`config.mk`:
```
export PLATFORM = ihp-sg13g2
export DESIGN_NAME = usb_tx_scheduler_flat
export DESIGN_NICKNAME = d
export VERILOG_FILES = /design/src/rtl/usb_tx_scheduler_if.sv /design/src/rtl/usb_tx_scheduler.sv /design/src/flat_wrapper.sv
export SDC_FILE = /design/constraint.sdc
export NUM_CORES = 1
export LEC_CHECK = 0
export ABC_AREA = 1
export ABC_CLOCK_PERIOD_IN_PS = 2350
export BUFFER_PORTS_ARGS = -buffer_cell sg13g2_buf_2
export CAP_MARGIN = 40
export CORE_MARGIN = 18
export CORE_UTILIZATION = 50
export DETAILED_ROUTE_END_ITERATION = 7
export PLACE_DENSITY = 0.75
export SETUP_SLACK_MARGIN = 0.5
export SLEW_MARGIN = 10
export SYNTH_ARGS = -nofsm -noshare
export SYNTH_HDL_FRONTEND = slang
export SYNTH_SLANG_ARGS = --single-unit
```
`constraint.sdc`:
```
create_clock -name clk -period 2.35 [get_ports clk]
set_clock_uncertainty 0.1 [all_clocks]
set_input_delay 0.1175 -clock clk [delete_from_list [all_inputs] [get_ports clk]]
set_output_delay 0.1175 -clock clk [all_outputs]
set_load 0.01 [all_outputs]
```
`src/rtl/usb_tx_scheduler_if.sv`:
```
`default_nettype none
// ============================================================================
// Module   : usb_tx_scheduler_if
// Purpose  : Bundles the endpoint request/FIFO side and the PHY TX channel
//            of the USB TX scheduler into one port.
// Revision : 1.0 - initial release
// ============================================================================
interface usb_tx_scheduler_if #(
  parameter int NUM_EP = 4,
  parameter int LEN_W  = 7
);
  logic                    usb_reset;
  logic [NUM_EP-1:0]       req;
  logic [4*NUM_EP-1:0]     pid;
  logic [LEN_W*NUM_EP-1:0] len;
  logic [NUM_EP-1:0]       gnt;
  logic [NUM_EP-1:0]       done;
  logic                    underrun;
  logic [8*NUM_EP-1:0]     fifo_q;
  logic [NUM_EP-1:0]       fifo_empty;
  logic [NUM_EP-1:0]       fifo_rdreq;
  logic [7:0]              tx_data;
  logic                    tx_valid;
  logic                    tx_ready;

  // Scheduler side: consumes requests and FIFO heads, drives the PHY
  modport master (
    input  usb_reset, req, pid, len, fifo_q, fifo_empty, tx_ready,
    output gnt, done, underrun, fifo_rdreq, tx_data, tx_valid
  );

  // Environment side: endpoints, FIFOs and PHY
  modport slave (
    output usb_reset, req, pid, len, fifo_q, fifo_empty, tx_ready,
    input  gnt, done, underrun, fifo_rdreq, tx_data, tx_valid
  );
endinterface
`default_nettype wire

```
`src/rtl/usb_tx_scheduler.sv`:
```
`default_nettype none
// ============================================================================
// Module   : usb_tx_scheduler
// Purpose  : Round-robin arbiter and packet sequencer sharing one USB TX
//            channel between NUM_EP endpoints (PID, payload, CRC16).
// Revision : 1.0 - initial release
// ============================================================================
module usb_tx_scheduler #(
  parameter int NUM_EP = 4,
  parameter int LEN_W  = 7,
  parameter int GAP    = 16
) (
  input  logic              clk,
  input  logic              reset,
  usb_tx_scheduler_if.master bus
);

  localparam int EP_W  = (NUM_EP > 1) ? $clog2(NUM_EP) : 1;
  localparam int GAP_W = $clog2(GAP + 1);

  typedef enum logic [2:0] {
    S_IDLE     = 3'd0,
    S_PID      = 3'd1,
    S_DATA     = 3'd2,
    S_CRC_LO   = 3'd3,
    S_CRC_HI   = 3'd4,
    S_GAP_WAIT = 3'd5
  } state_t;

  state_t           state;
  logic [EP_W-1:0]  rr_ptr;
  logic [EP_W-1:0]  cur_ep;
  logic             is_data_pkt;
  logic [LEN_W-1:0] byte_cnt;
  logic [15:0]      crc;
  logic [GAP_W-1:0] gap_cnt;

  logic [3:0]       ep_pid [NUM_EP];
  logic [LEN_W-1:0] ep_len [NUM_EP];
  logic [7:0]       ep_q   [NUM_EP];

  logic             arb_found;
  logic [EP_W-1:0]  arb_sel;
  logic             cur_empty;
  logic [7:0]       cur_q;

  // Unpack the flat per-endpoint buses into arrays indexed by endpoint
  generate
    for (genvar i = 0; i < NUM_EP; i++) begin : g_unpack
      assign ep_pid[i] = bus.pid[4*i +: 4];
      assign ep_len[i] = bus.len[LEN_W*i +: LEN_W];
      assign ep_q[i]   = bus.fifo_q[8*i +: 8];
    end
  endgenerate

  assign cur_empty = bus.fifo_empty[cur_ep];
  assign cur_q     = ep_q[cur_ep];

  // CRC-16/USB update for one byte, reflected polynomial, LSB first
  function automatic logic [15:0] crc16_upd(input logic [15:0] c, input logic [7:0] d);
    logic [15:0] r;
    r = c ^ {8'h00, d};
    for (int b = 0; b < 8; b++) begin
      r = r[0] ? ((r >> 1) ^ 16'hA001) : (r >> 1);
    end
    return r;
  endfunction

  function automatic logic [NUM_EP-1:0] onehot(input logic [EP_W-1:0] i);
    logic [NUM_EP-1:0] v;
    v    = '0;
    v[i] = 1'b1;
    return v;
  endfunction

  // Round-robin search: first requester strictly after rr_ptr, wrapping
  always_comb begin
    int idx;
    arb_found = 1'b0;
    arb_sel   = '0;
    idx       = 0;
    for (int k = 1; k <= NUM_EP; k++) begin
      idx = int'(rr_ptr) + k;
      if (idx >= NUM_EP) idx = idx - NUM_EP;
      if (!arb_found && bus.req[EP_W'(idx)]) begin
        arb_found = 1'b1;
        arb_sel   = EP_W'(idx);
      end
    end
  end

  // Packet sequencer: grant, PID, payload, CRC, inter-packet gap
  always_ff @(posedge clk or posedge reset) begin
    if (reset) begin
      state        <= S_IDLE;
      rr_ptr       <= EP_W'(NUM_EP - 1);
      cur_ep       <= '0;
      is_data_pkt  <= 1'b0;
      byte_cnt     <= '0;
      crc          <= 16'hFFFF;
      gap_cnt      <= '0;
      bus.gnt      <= '0;
      bus.done     <= '0;
      bus.underrun <= 1'b0;
      bus.fifo_rdreq <= '0;
      bus.tx_data  <= 8'h00;
      bus.tx_valid <= 1'b0;
    end else if (bus.usb_reset) begin
      // Bus reset silently abandons any packet; arbitration history is kept
      state        <= S_IDLE;
      gap_cnt      <= '0;
      bus.gnt      <= '0;
      bus.done     <= '0;
      bus.underrun <= 1'b0;
      bus.fifo_rdreq <= '0;
      bus.tx_data  <= 8'h00;
      bus.tx_valid <= 1'b0;
    end else begin
      bus.done       <= '0;
      bus.underrun   <= 1'b0;
      bus.fifo_rdreq <= '0;
      case (state)
        S_IDLE: begin
          if (arb_found && gap_cnt == '0) begin
            cur_ep       <= arb_sel;
            rr_ptr       <= arb_sel;
            is_data_pkt  <= (ep_pid[arb_sel][1:0] == 2'b11);
            byte_cnt     <= ep_len[arb_sel];
            crc          <= 16'hFFFF;
            bus.gnt      <= onehot(arb_sel);
            bus.tx_data  <= {~ep_pid[arb_sel], ep_pid[arb_sel]};
            bus.tx_valid <= 1'b1;
            state        <= S_PID;
          end
        end
        S_PID, S_DATA: begin
          if (bus.tx_ready) begin
            if (state == S_PID && !is_data_pkt) begin
              bus.done     <= bus.gnt;
              bus.gnt      <= '0;
              bus.tx_valid <= 1'b0;
              bus.tx_data  <= 8'h00;
              gap_cnt      <= GAP_W'(GAP);
              state        <= S_GAP_WAIT;
            end else if (byte_cnt == '0) begin
              bus.tx_data <= ~crc[7:0];
              state       <= S_CRC_LO;
            end else if (cur_empty) begin
              // Starved mid-payload: end the packet without a CRC
              bus.done     <= bus.gnt;
              bus.underrun <= 1'b1;
              bus.gnt      <= '0;
              bus.tx_valid <= 1'b0;
              bus.tx_data  <= 8'h00;
              gap_cnt      <= GAP_W'(GAP);
              state        <= S_GAP_WAIT;
            end else begin
              // Next byte goes out the cycle after tx_ready; pop the FIFO head
              bus.tx_data    <= cur_q;
              bus.fifo_rdreq <= onehot(cur_ep);
              byte_cnt       <= byte_cnt - 1'b1;
              crc            <= crc16_upd(crc, cur_q);
              state          <= S_DATA;
            end
          end
        end
        S_CRC_LO: begin
          if (bus.tx_ready) begin
            bus.tx_data <= ~crc[15:8];
            state       <= S_CRC_HI;
          end
        end
        S_CRC_HI: begin
          if (bus.tx_ready) begin
            bus.done     <= bus.gnt;
            bus.gnt      <= '0;
            bus.tx_valid <= 1'b0;
            bus.tx_data  <= 8'h00;
            gap_cnt      <= GAP_W'(GAP);
            state        <= S_GAP_WAIT;
          end
        end
        S_GAP_WAIT: begin
          if (gap_cnt <= GAP_W'(1)) state <= S_IDLE;
          if (gap_cnt != '0) gap_cnt <= gap_cnt - 1'b1;
        end
        default: state <= S_IDLE;
      endcase
    end
  end

endmodule
`default_nettype wire

```
`src/flat_wrapper.sv`:
```
// flat-port wrapper written by rule: the top's interface ports become plain ports
module usb_tx_scheduler_flat 
#(
  parameter int NUM_EP = 4,
  parameter int LEN_W  = 7,
  parameter int GAP    = 16
)
  (clk, reset, bus_usb_reset, bus_req, bus_pid, bus_len, bus_fifo_q, bus_fifo_empty, bus_tx_ready, bus_gnt, bus_done, bus_underrun, bus_fifo_rdreq, bus_tx_data, bus_tx_valid);
  usb_tx_scheduler_if #(.NUM_EP(NUM_EP), .LEN_W(LEN_W)) bus_i ();
  input  logic clk;
  input  logic reset;
  input wire logic [$bits(bus_i.usb_reset)-1:0] bus_usb_reset;
  input wire logic [$bits(bus_i.req)-1:0] bus_req;
  input wire logic [$bits(bus_i.pid)-1:0] bus_pid;
  input wire logic [$bits(bus_i.len)-1:0] bus_len;
  input wire logic [$bits(bus_i.fifo_q)-1:0] bus_fifo_q;
  input wire logic [$bits(bus_i.fifo_empty)-1:0] bus_fifo_empty;
  input wire logic [$bits(bus_i.tx_ready)-1:0] bus_tx_ready;
  output wire logic [$bits(bus_i.gnt)-1:0] bus_gnt;
  output wire logic [$bits(bus_i.done)-1:0] bus_done;
  output wire logic [$bits(bus_i.underrun)-1:0] bus_underrun;
  output wire logic [$bits(bus_i.fifo_rdreq)-1:0] bus_fifo_rdreq;
  output wire logic [$bits(bus_i.tx_data)-1:0] bus_tx_data;
  output wire logic [$bits(bus_i.tx_valid)-1:0] bus_tx_valid;
  assign bus_i.usb_reset = bus_usb_reset;
  assign bus_i.req = bus_req;
  assign bus_i.pid = bus_pid;
  assign bus_i.len = bus_len;
  assign bus_i.fifo_q = bus_fifo_q;
  assign bus_i.fifo_empty = bus_fifo_empty;
  assign bus_i.tx_ready = bus_tx_ready;
  assign bus_gnt = bus_i.gnt;
  assign bus_done = bus_i.done;
  assign bus_underrun = bus_i.underrun;
  assign bus_fifo_rdreq = bus_i.fifo_rdreq;
  assign bus_tx_data = bus_i.tx_data;
  assign bus_tx_valid = bus_i.tx_valid;
  usb_tx_scheduler #(.NUM_EP(NUM_EP), .LEN_W(LEN_W), .GAP(GAP)) u_core (.clk(clk), .reset(reset), .bus(bus_i));
endmodule
```
# Yosys cells after proc, flatten, opt, wreduce, memory -nomap -nowiden
# Index checks and enable logic that the tools add are counted.
totals:
  reg_bits: 58
  inputBits: 88
  output_inout_bits: 22
  wordCells: 219
op_classes:
  add_sub_neg: 10
  order_cmp: 15
  n_eq_ne: 19
  mux: 121
  n_bitwise: 15
  n_reduce_logical: 26
op_table:
  columns: ["operator", "count"]
  rows:
  - ["$mux 16", 13]
  - ["$mux 4", 21]
  - ["$mux 8", 10]
  - ["$mux 7", 7]
  - ["$mux 5", 7]
  - ["$pmux 16 s2", 1]
  - ["$pmux 8 s4", 1]
  - ["$not 2->3", 10]
  - ["$mux 1", 28]
  - ["$mux 3", 9]
  - ["$bmux 8 s2", 1]
  - ["$lt 2x4->1 const B", 4]
  - ["$mux 2", 8]
  - ["$not 8->8", 2]
  - ["$xor 16x8->16", 1]
  - ["$ge 3x3->1 const B", 5]
  - ["$pmux 3 s5", 1]
  - ["$pmux 5 s3", 1]
  - ["$bmux 7 s2", 1]
  - ["$pmux 7 s2", 1]
  - ["$pmux 4 s3", 1]
  - ["$reduce_and 6->1", 2]
  - ["$bmux 1 s2", 5]
  - ["$reduce_and 5->1", 2]
  - ["37 further kinds", 64]

# Longest topological paths before layout
logic_depth:
  depth_word: 26
  depth_mapped: 19
  mapped_depth_nobuf: 18

# Least setup slack after synthesis
# OpenSTA, ideal clock, no wires.
synth_timing:
  path_kind: "register to register"
  startpoint: "reg u_core.rr_ptr[0]"
  endpoint: "reg, netlist name u_core.bus.tx_data[3]"
  setup_time_ns: 0.117
  arrival_time_ns: 1.324
  required_ns: 2.133
  setup_slack_ns: 0.809
  stages_incl_launch_ff: 17
  path_buffers: 3
  synth_period_minus_slack_ns: 1.541
  path_cell_list: "dfrbpq_1 > buf_8 > nor2_1 > a21oi_1 > nand2_2 > and2_1 > nand3_1 > nand3_1 > buf_8 > nor2_2 > buf_8 > nand2_1 > nand2_1 > nor2_2 > o21ai_1 > nand2_1 > nand2_1"
synth_via:
  elab_chain_len: 23
  word_cells_on_any_way: 52
  cone_classes: "8 x add/sub; 4 x order compare; 1 x eq/ne; 30 x mux; 1 x bitwise; 8 x reduce/logical"
synth_lines:
  columns: ["element", "line", "text"]
  rows:
  - ["start: declaration", "usb_tx_scheduler.sv:31", "logic [EP_W-1:0] rr_ptr;"]
  - ["start signal: assignment", "usb_tx_scheduler.sv:96", "rr_ptr <= EP_W'(NUM_EP - 1);"]
  - ["start signal: assignment", "usb_tx_scheduler.sv:126", "rr_ptr <= arb_sel;"]
  - ["$add 2x1->3", "usb_tx_scheduler.sv:83", "idx = int'(rr_ptr) + k;"]
  - ["$ge 3x3->1 or $sub 2x1->2 (tied branches)", "usb_tx_scheduler.sv:84", "if (idx >= NUM_EP) idx = idx - NUM_EP;"]
  - ["$mux 2", "usb_tx_scheduler.sv:84", null]
  - ["$bmux 1 s2", "usb_tx_scheduler.sv:85", "if (!arb_found && bus.req[EP_W'(idx)]) begin"]
  - ["$mux 1 (not written as such) (2 in a row)", "usb_tx_scheduler.sv:85", null]
  - ["$mux 1", "usb_tx_scheduler.sv:85", null]
  - ["$logic_not 1->1", "usb_tx_scheduler.sv:85", null]
  - ["$logic_and 1x1->1", "usb_tx_scheduler.sv:85", null]
  - ["[... 5 more ...]", null, null]
  - ["$logic_and 1x1->1", "usb_tx_scheduler.sv:85", null]
  - ["$mux 2", "usb_tx_scheduler.sv:85", null]
  - ["$not 2->3 (not written as such)", "usb_tx_scheduler.sv:131", "bus.tx_data <= {~ep_pid[arb_sel], ep_pid[arb_sel]};"]
  - ["$bmux 4 s2", "usb_tx_scheduler.sv:131", null]
  - ["$mux 4 (2 in a row)", null, null]
  - ["$mux 8", "usb_tx_scheduler.sv:124", "if (arb_found && gap_cnt == '0) begin"]
  - ["$pmux 8 s4", "usb_tx_scheduler.sv:122", "case (state)"]
  - ["$mux 8", "usb_tx_scheduler.sv:108", "end else if (bus.usb_reset) begin"]
# Several ways; a longest one is shown, not always the timed one. The select of a mux whose other input is x is not followed.
# A chain may end at the register's enable or synchronous reset.

# Worst setup path after layout
layout_timing:
  startpoint: "reg u_core.rr_ptr[0]"
  endpoint: "reg, netlist name u_core.bus.tx_data[2]"
layout_via:
  elab_chain_len: 23
  word_cells_on_any_way: 52
  cone_classes: "8 x add/sub; 4 x order compare; 1 x eq/ne; 30 x mux; 1 x bitwise; 8 x reduce/logical"
layout_lines:
  columns: ["element", "line"]
  rows:
  - ["$add 2x1->3", "usb_tx_scheduler.sv:83"]
  - ["$ge 3x3->1 or $sub 2x1->2 (tied branches)", "usb_tx_scheduler.sv:84"]
  - ["$mux 2", "usb_tx_scheduler.sv:84"]
  - ["$bmux 1 s2", "usb_tx_scheduler.sv:85"]
  - ["$mux 1 (not written as such) (2 in a row)", "usb_tx_scheduler.sv:85"]
  - ["$mux 1", "usb_tx_scheduler.sv:85"]
  - ["$logic_not 1->1", "usb_tx_scheduler.sv:85"]
  - ["$logic_and 1x1->1", "usb_tx_scheduler.sv:85"]
  - ["[... 5 more ...]", null]
  - ["$logic_and 1x1->1", "usb_tx_scheduler.sv:85"]
  - ["$mux 2", "usb_tx_scheduler.sv:85"]
  - ["$not 2->3 (not written as such)", "usb_tx_scheduler.sv:131"]
  - ["$bmux 4 s2", "usb_tx_scheduler.sv:131"]
  - ["$mux 4 (2 in a row)", null]
  - ["$mux 8", "usb_tx_scheduler.sv:124"]
  - ["$pmux 8 s4", "usb_tx_scheduler.sv:122"]
  - ["$mux 8", "usb_tx_scheduler.sv:108"]
# Several ways; a longest one is shown, not always the timed one. The select of a mux whose other input is x is not followed.

==> impl_metrics.env <==
export IMPL_status="complete, but fails checks"
export IMPL_violations="fanout limit"
export IMPL_place_inst=711
export IMPL_avgSynthCellArea_um2=13.0
export IMPL_endpoint_kind="flop"
export IMPL_maxSlewViolCount=0
export IMPL_finalHoldViolCount=0
export IMPL_yosysSeqAreaShare_pct=37.0
export IMPL_syn_num_nets=680
export IMPL_die_w_um=160
export IMPL_clk_path_buf_depth=2
export IMPL_io_buffers=109
export IMPL_die_area_mm2=0.0256
export IMPL_final_layout_size_suffix_gt1_share_pct=30.6
export IMPL_worstPathCellList="buf_8 > o21ai_1 > nand2_2 > nand2_2 > buf_2 > nand2_2 > nand2_2 > o21ai_1 > buf_4 > nor2_2 > buf_1 > nand2_2 > nand2_2 > nor2_2 > o21ai_1 > nand2_1 > nand2_1"
export IMPL_synthFlopType="dfrbpq_1"
export IMPL_crit_type="reg2reg"
export IMPL_drcViolationCount=0
export IMPL_coreArea_mm2=0.0149
export IMPL_hold_class="in2reg"
export IMPL_viasPerCell=5.94
export IMPL_fill_cells=744
export IMPL_drt_pre_antenna_iters=5
export IMPL_critical_path_max_fanout=7
export IMPL_worstPathRequired_ns=2.47
export IMPL_boundaryPins=110
export IMPL_routed_wl_mm=19.8
export IMPL_slowest_delay_ns=0.22
export IMPL_setup_tns_ns=0
export IMPL_synth_cell_types=32
export IMPL_tightestPinTransition_ns=0.411
export IMPL_stdcell_count=819
export IMPL_ctsHtreeMaxLevel=4
export IMPL_nets=903
export IMPL_setup_viol_count_final=0
export IMPL_hpwl_mm=14.3
export IMPL_clk_pin_slew_ns=0.03
export IMPL_cts_buffers=17
export IMPL_clock_fmax_mhz=535
export IMPL_worst_slack_ns=0.482
export IMPL_cts_tree="built"
export IMPL_rsz0062_at_grt="true"
export IMPL_grt_pass1_vias=4340
export IMPL_fin_crit_sh_pct=79.5
export IMPL_slew_headroom_pct=83.6
export IMPL_critPathMostFrequentCell="nand2_2"
export IMPL_grt_max_degree=17
export IMPL_ys_ff_latch=58
export IMPL_area_growth_pct=32.0
export IMPL_drt_iter0_markers=393
export IMPL_cts_root_buf="buf_4"
export IMPL_antenna_found_initial=0
export IMPL_period_minus_slack_ns=1.87
export IMPL_crit_slowest_cell="dfrbpq_2"
export IMPL_drv_fanout=1
export IMPL_gp_congestion=0.524
export IMPL_synth_area_mm2=0.00768
export IMPL_grt_remaining_overflow=0
export IMPL_initial_core_util_pct=51.5
export IMPL_wire_per_inst_um=24.2
export IMPL_drv_cap=0
export IMPL_antenna_left=0
export IMPL_cp_arrival_ns=1.98
export IMPL_via_count=4862
export IMPL_insertion_delay_ns=0.33
export IMPL_nWellTaps=0
export IMPL_diodes=0
export IMPL_post_place_ws_ns=0.264
export IMPL_syn_inst=592
export IMPL_core_rowCount=32
export IMPL_cp_start_kind="flop"
export IMPL_clkSinkCount=58
export IMPL_yosysWarnings=1
export IMPL_grt_pass1_wl_mm=28.9
export IMPL_grt_usage_pct=9.85
export IMPL_die_h_um=160
## cell usage after synthesis (3+ instances only)
cell type	n	area share (%)
xnor2_1	22	4.2
a21oi_1	18	2.1
nand2_2	25	3.5
nand3_1	53	6.3
nor2b_2	4	0.66
a22oi_1	20	2.8
nor2_1	25	2.4
inv_2	4	0.38
inv_1	58	4.1
buf_8	8	2.5
buf_4	3	0.57
nor2_2	26	3.7
buf_2	3	0.35
nor3_1	13	1.5
buf_1	3	0.28
nand2_1	166	16
a21o_1	4	0.66
nor2b_1	7	0.83
inv_8	3	0.71
nand4_1	4	0.57
o21ai_1	47	5.6
dfrbpq_1	58	37
nand2b_1	4	0.47
## per-stage QoR
| stage | utilization [%] | hold WS [ns] | cell area, um2 |
|---|---|---|---|
| floorplan | - | 0.168 | 7680 |
| global placement | 57.0 | 0.182 | 8510 |
| detailed placement | 57.0 | 0.187 | 8510 |
| CTS | 63.5 | 0.00140 | 9470 |
| global route | 67.9 | 0.0156 | 10100 |
| finish | 67.9 | 0.0189 | 10100 |
## layer usage
metal / GRT usage (%) / vias to the layer above / routed length, um
Metal4: 0.213 / 0 / 1750
Metal3: 12.9 / 264 / 7260
Metal2: 28.2 / 2190 / 10800
Metal1: - / 2408 / -
Metal5: 0 / - / 0
## flip-flops by register name, indices dropped and copies added (netlist names), 3 cells and up
register               count
u_core.crc                16
u_core.bus.tx_data         8
u_core.bus.fifo_rdreq      4
u_core.bus.gnt             4
u_core.byte_cnt            7
u_core.gap_cnt             5
u_core.bus.done            4
u_core.state               3
## cell type report
type / instances / area [um2] / share of cell area (%)
clock inverters: 6 / 32.7 / 0.322
multi-input cells: 449 / 4170 / 41.1
repair buffers: 223 / 2290 / 22.6
inverters: 66 / 410 / 4.05
clock buffers: 17 / 392 / 3.87
flip-flops and latches: 58 / 2850 / 28.1
## worst max-delay path: cells and delay by family (launching register included)
kind	cells	cell delay [ns]
AND/OR/NAND/NOR	10	0.68
flip-flops	1	0.22
AO/OA/AOI/OAI	3	0.34
buffers and inverters	4	0.40
## path summary, 6_finish.rpt
check / startpoint / cells after the start / end / slack (ns)
worst max-delay path: u_core.rr_ptr[0] / 17 / u_core.bus.tx_data[2] / 0.48
worst min-delay path: bus_pid[5] / 6 / u_core.bus.tx_data[5] / 0.02
worst max register to register: u_core.rr_ptr[0] / 17 / u_core.bus.tx_data[2] / 0.48
worst min register to register: u_core.bus.gnt[2] / 2 / u_core.bus.done[2] / 0.20
max in group asynchronous: reset / 4 / u_core.bus.tx_data[7] / 1.52
min in group asynchronous: reset / 2 / u_core.bus.tx_data[0] / 0.04
## cell usage in the layout, fill, tap and decap left out, types with 27 or more instances in the layout
master,n
nand2_1,148
nand3_1,53
buf_8,27
dlygate4sd3_1,27
inv_1,64
o21ai_1,47
buf_2,120
nor2_2,31
buf_1,61
nand2_2,43
dfrbpq_1,55
## logic make-up after synthesis
logic type | Yosys count | share of synthesized area (%)
flops | 58 | 37.0
simple gates | 335 | 36.9
buf+inv | 85 | 10.2
compound gates | 91 | 11.5
xor+xnor | 23 | 4.35
## what timing repair did
item,4_1_cts,5_1_grt
endpoints found under the hold margin,12,0
setup buffers,10,48
pin swaps,7,50
hold buffers,27,0
gates cloned,0,0
gates resized for setup,9,64
endpoints found under the setup margin,32,33
Power is not shown: default switching activity piles up to over one toggle a cycle in this logic, so the estimate is an artifact.
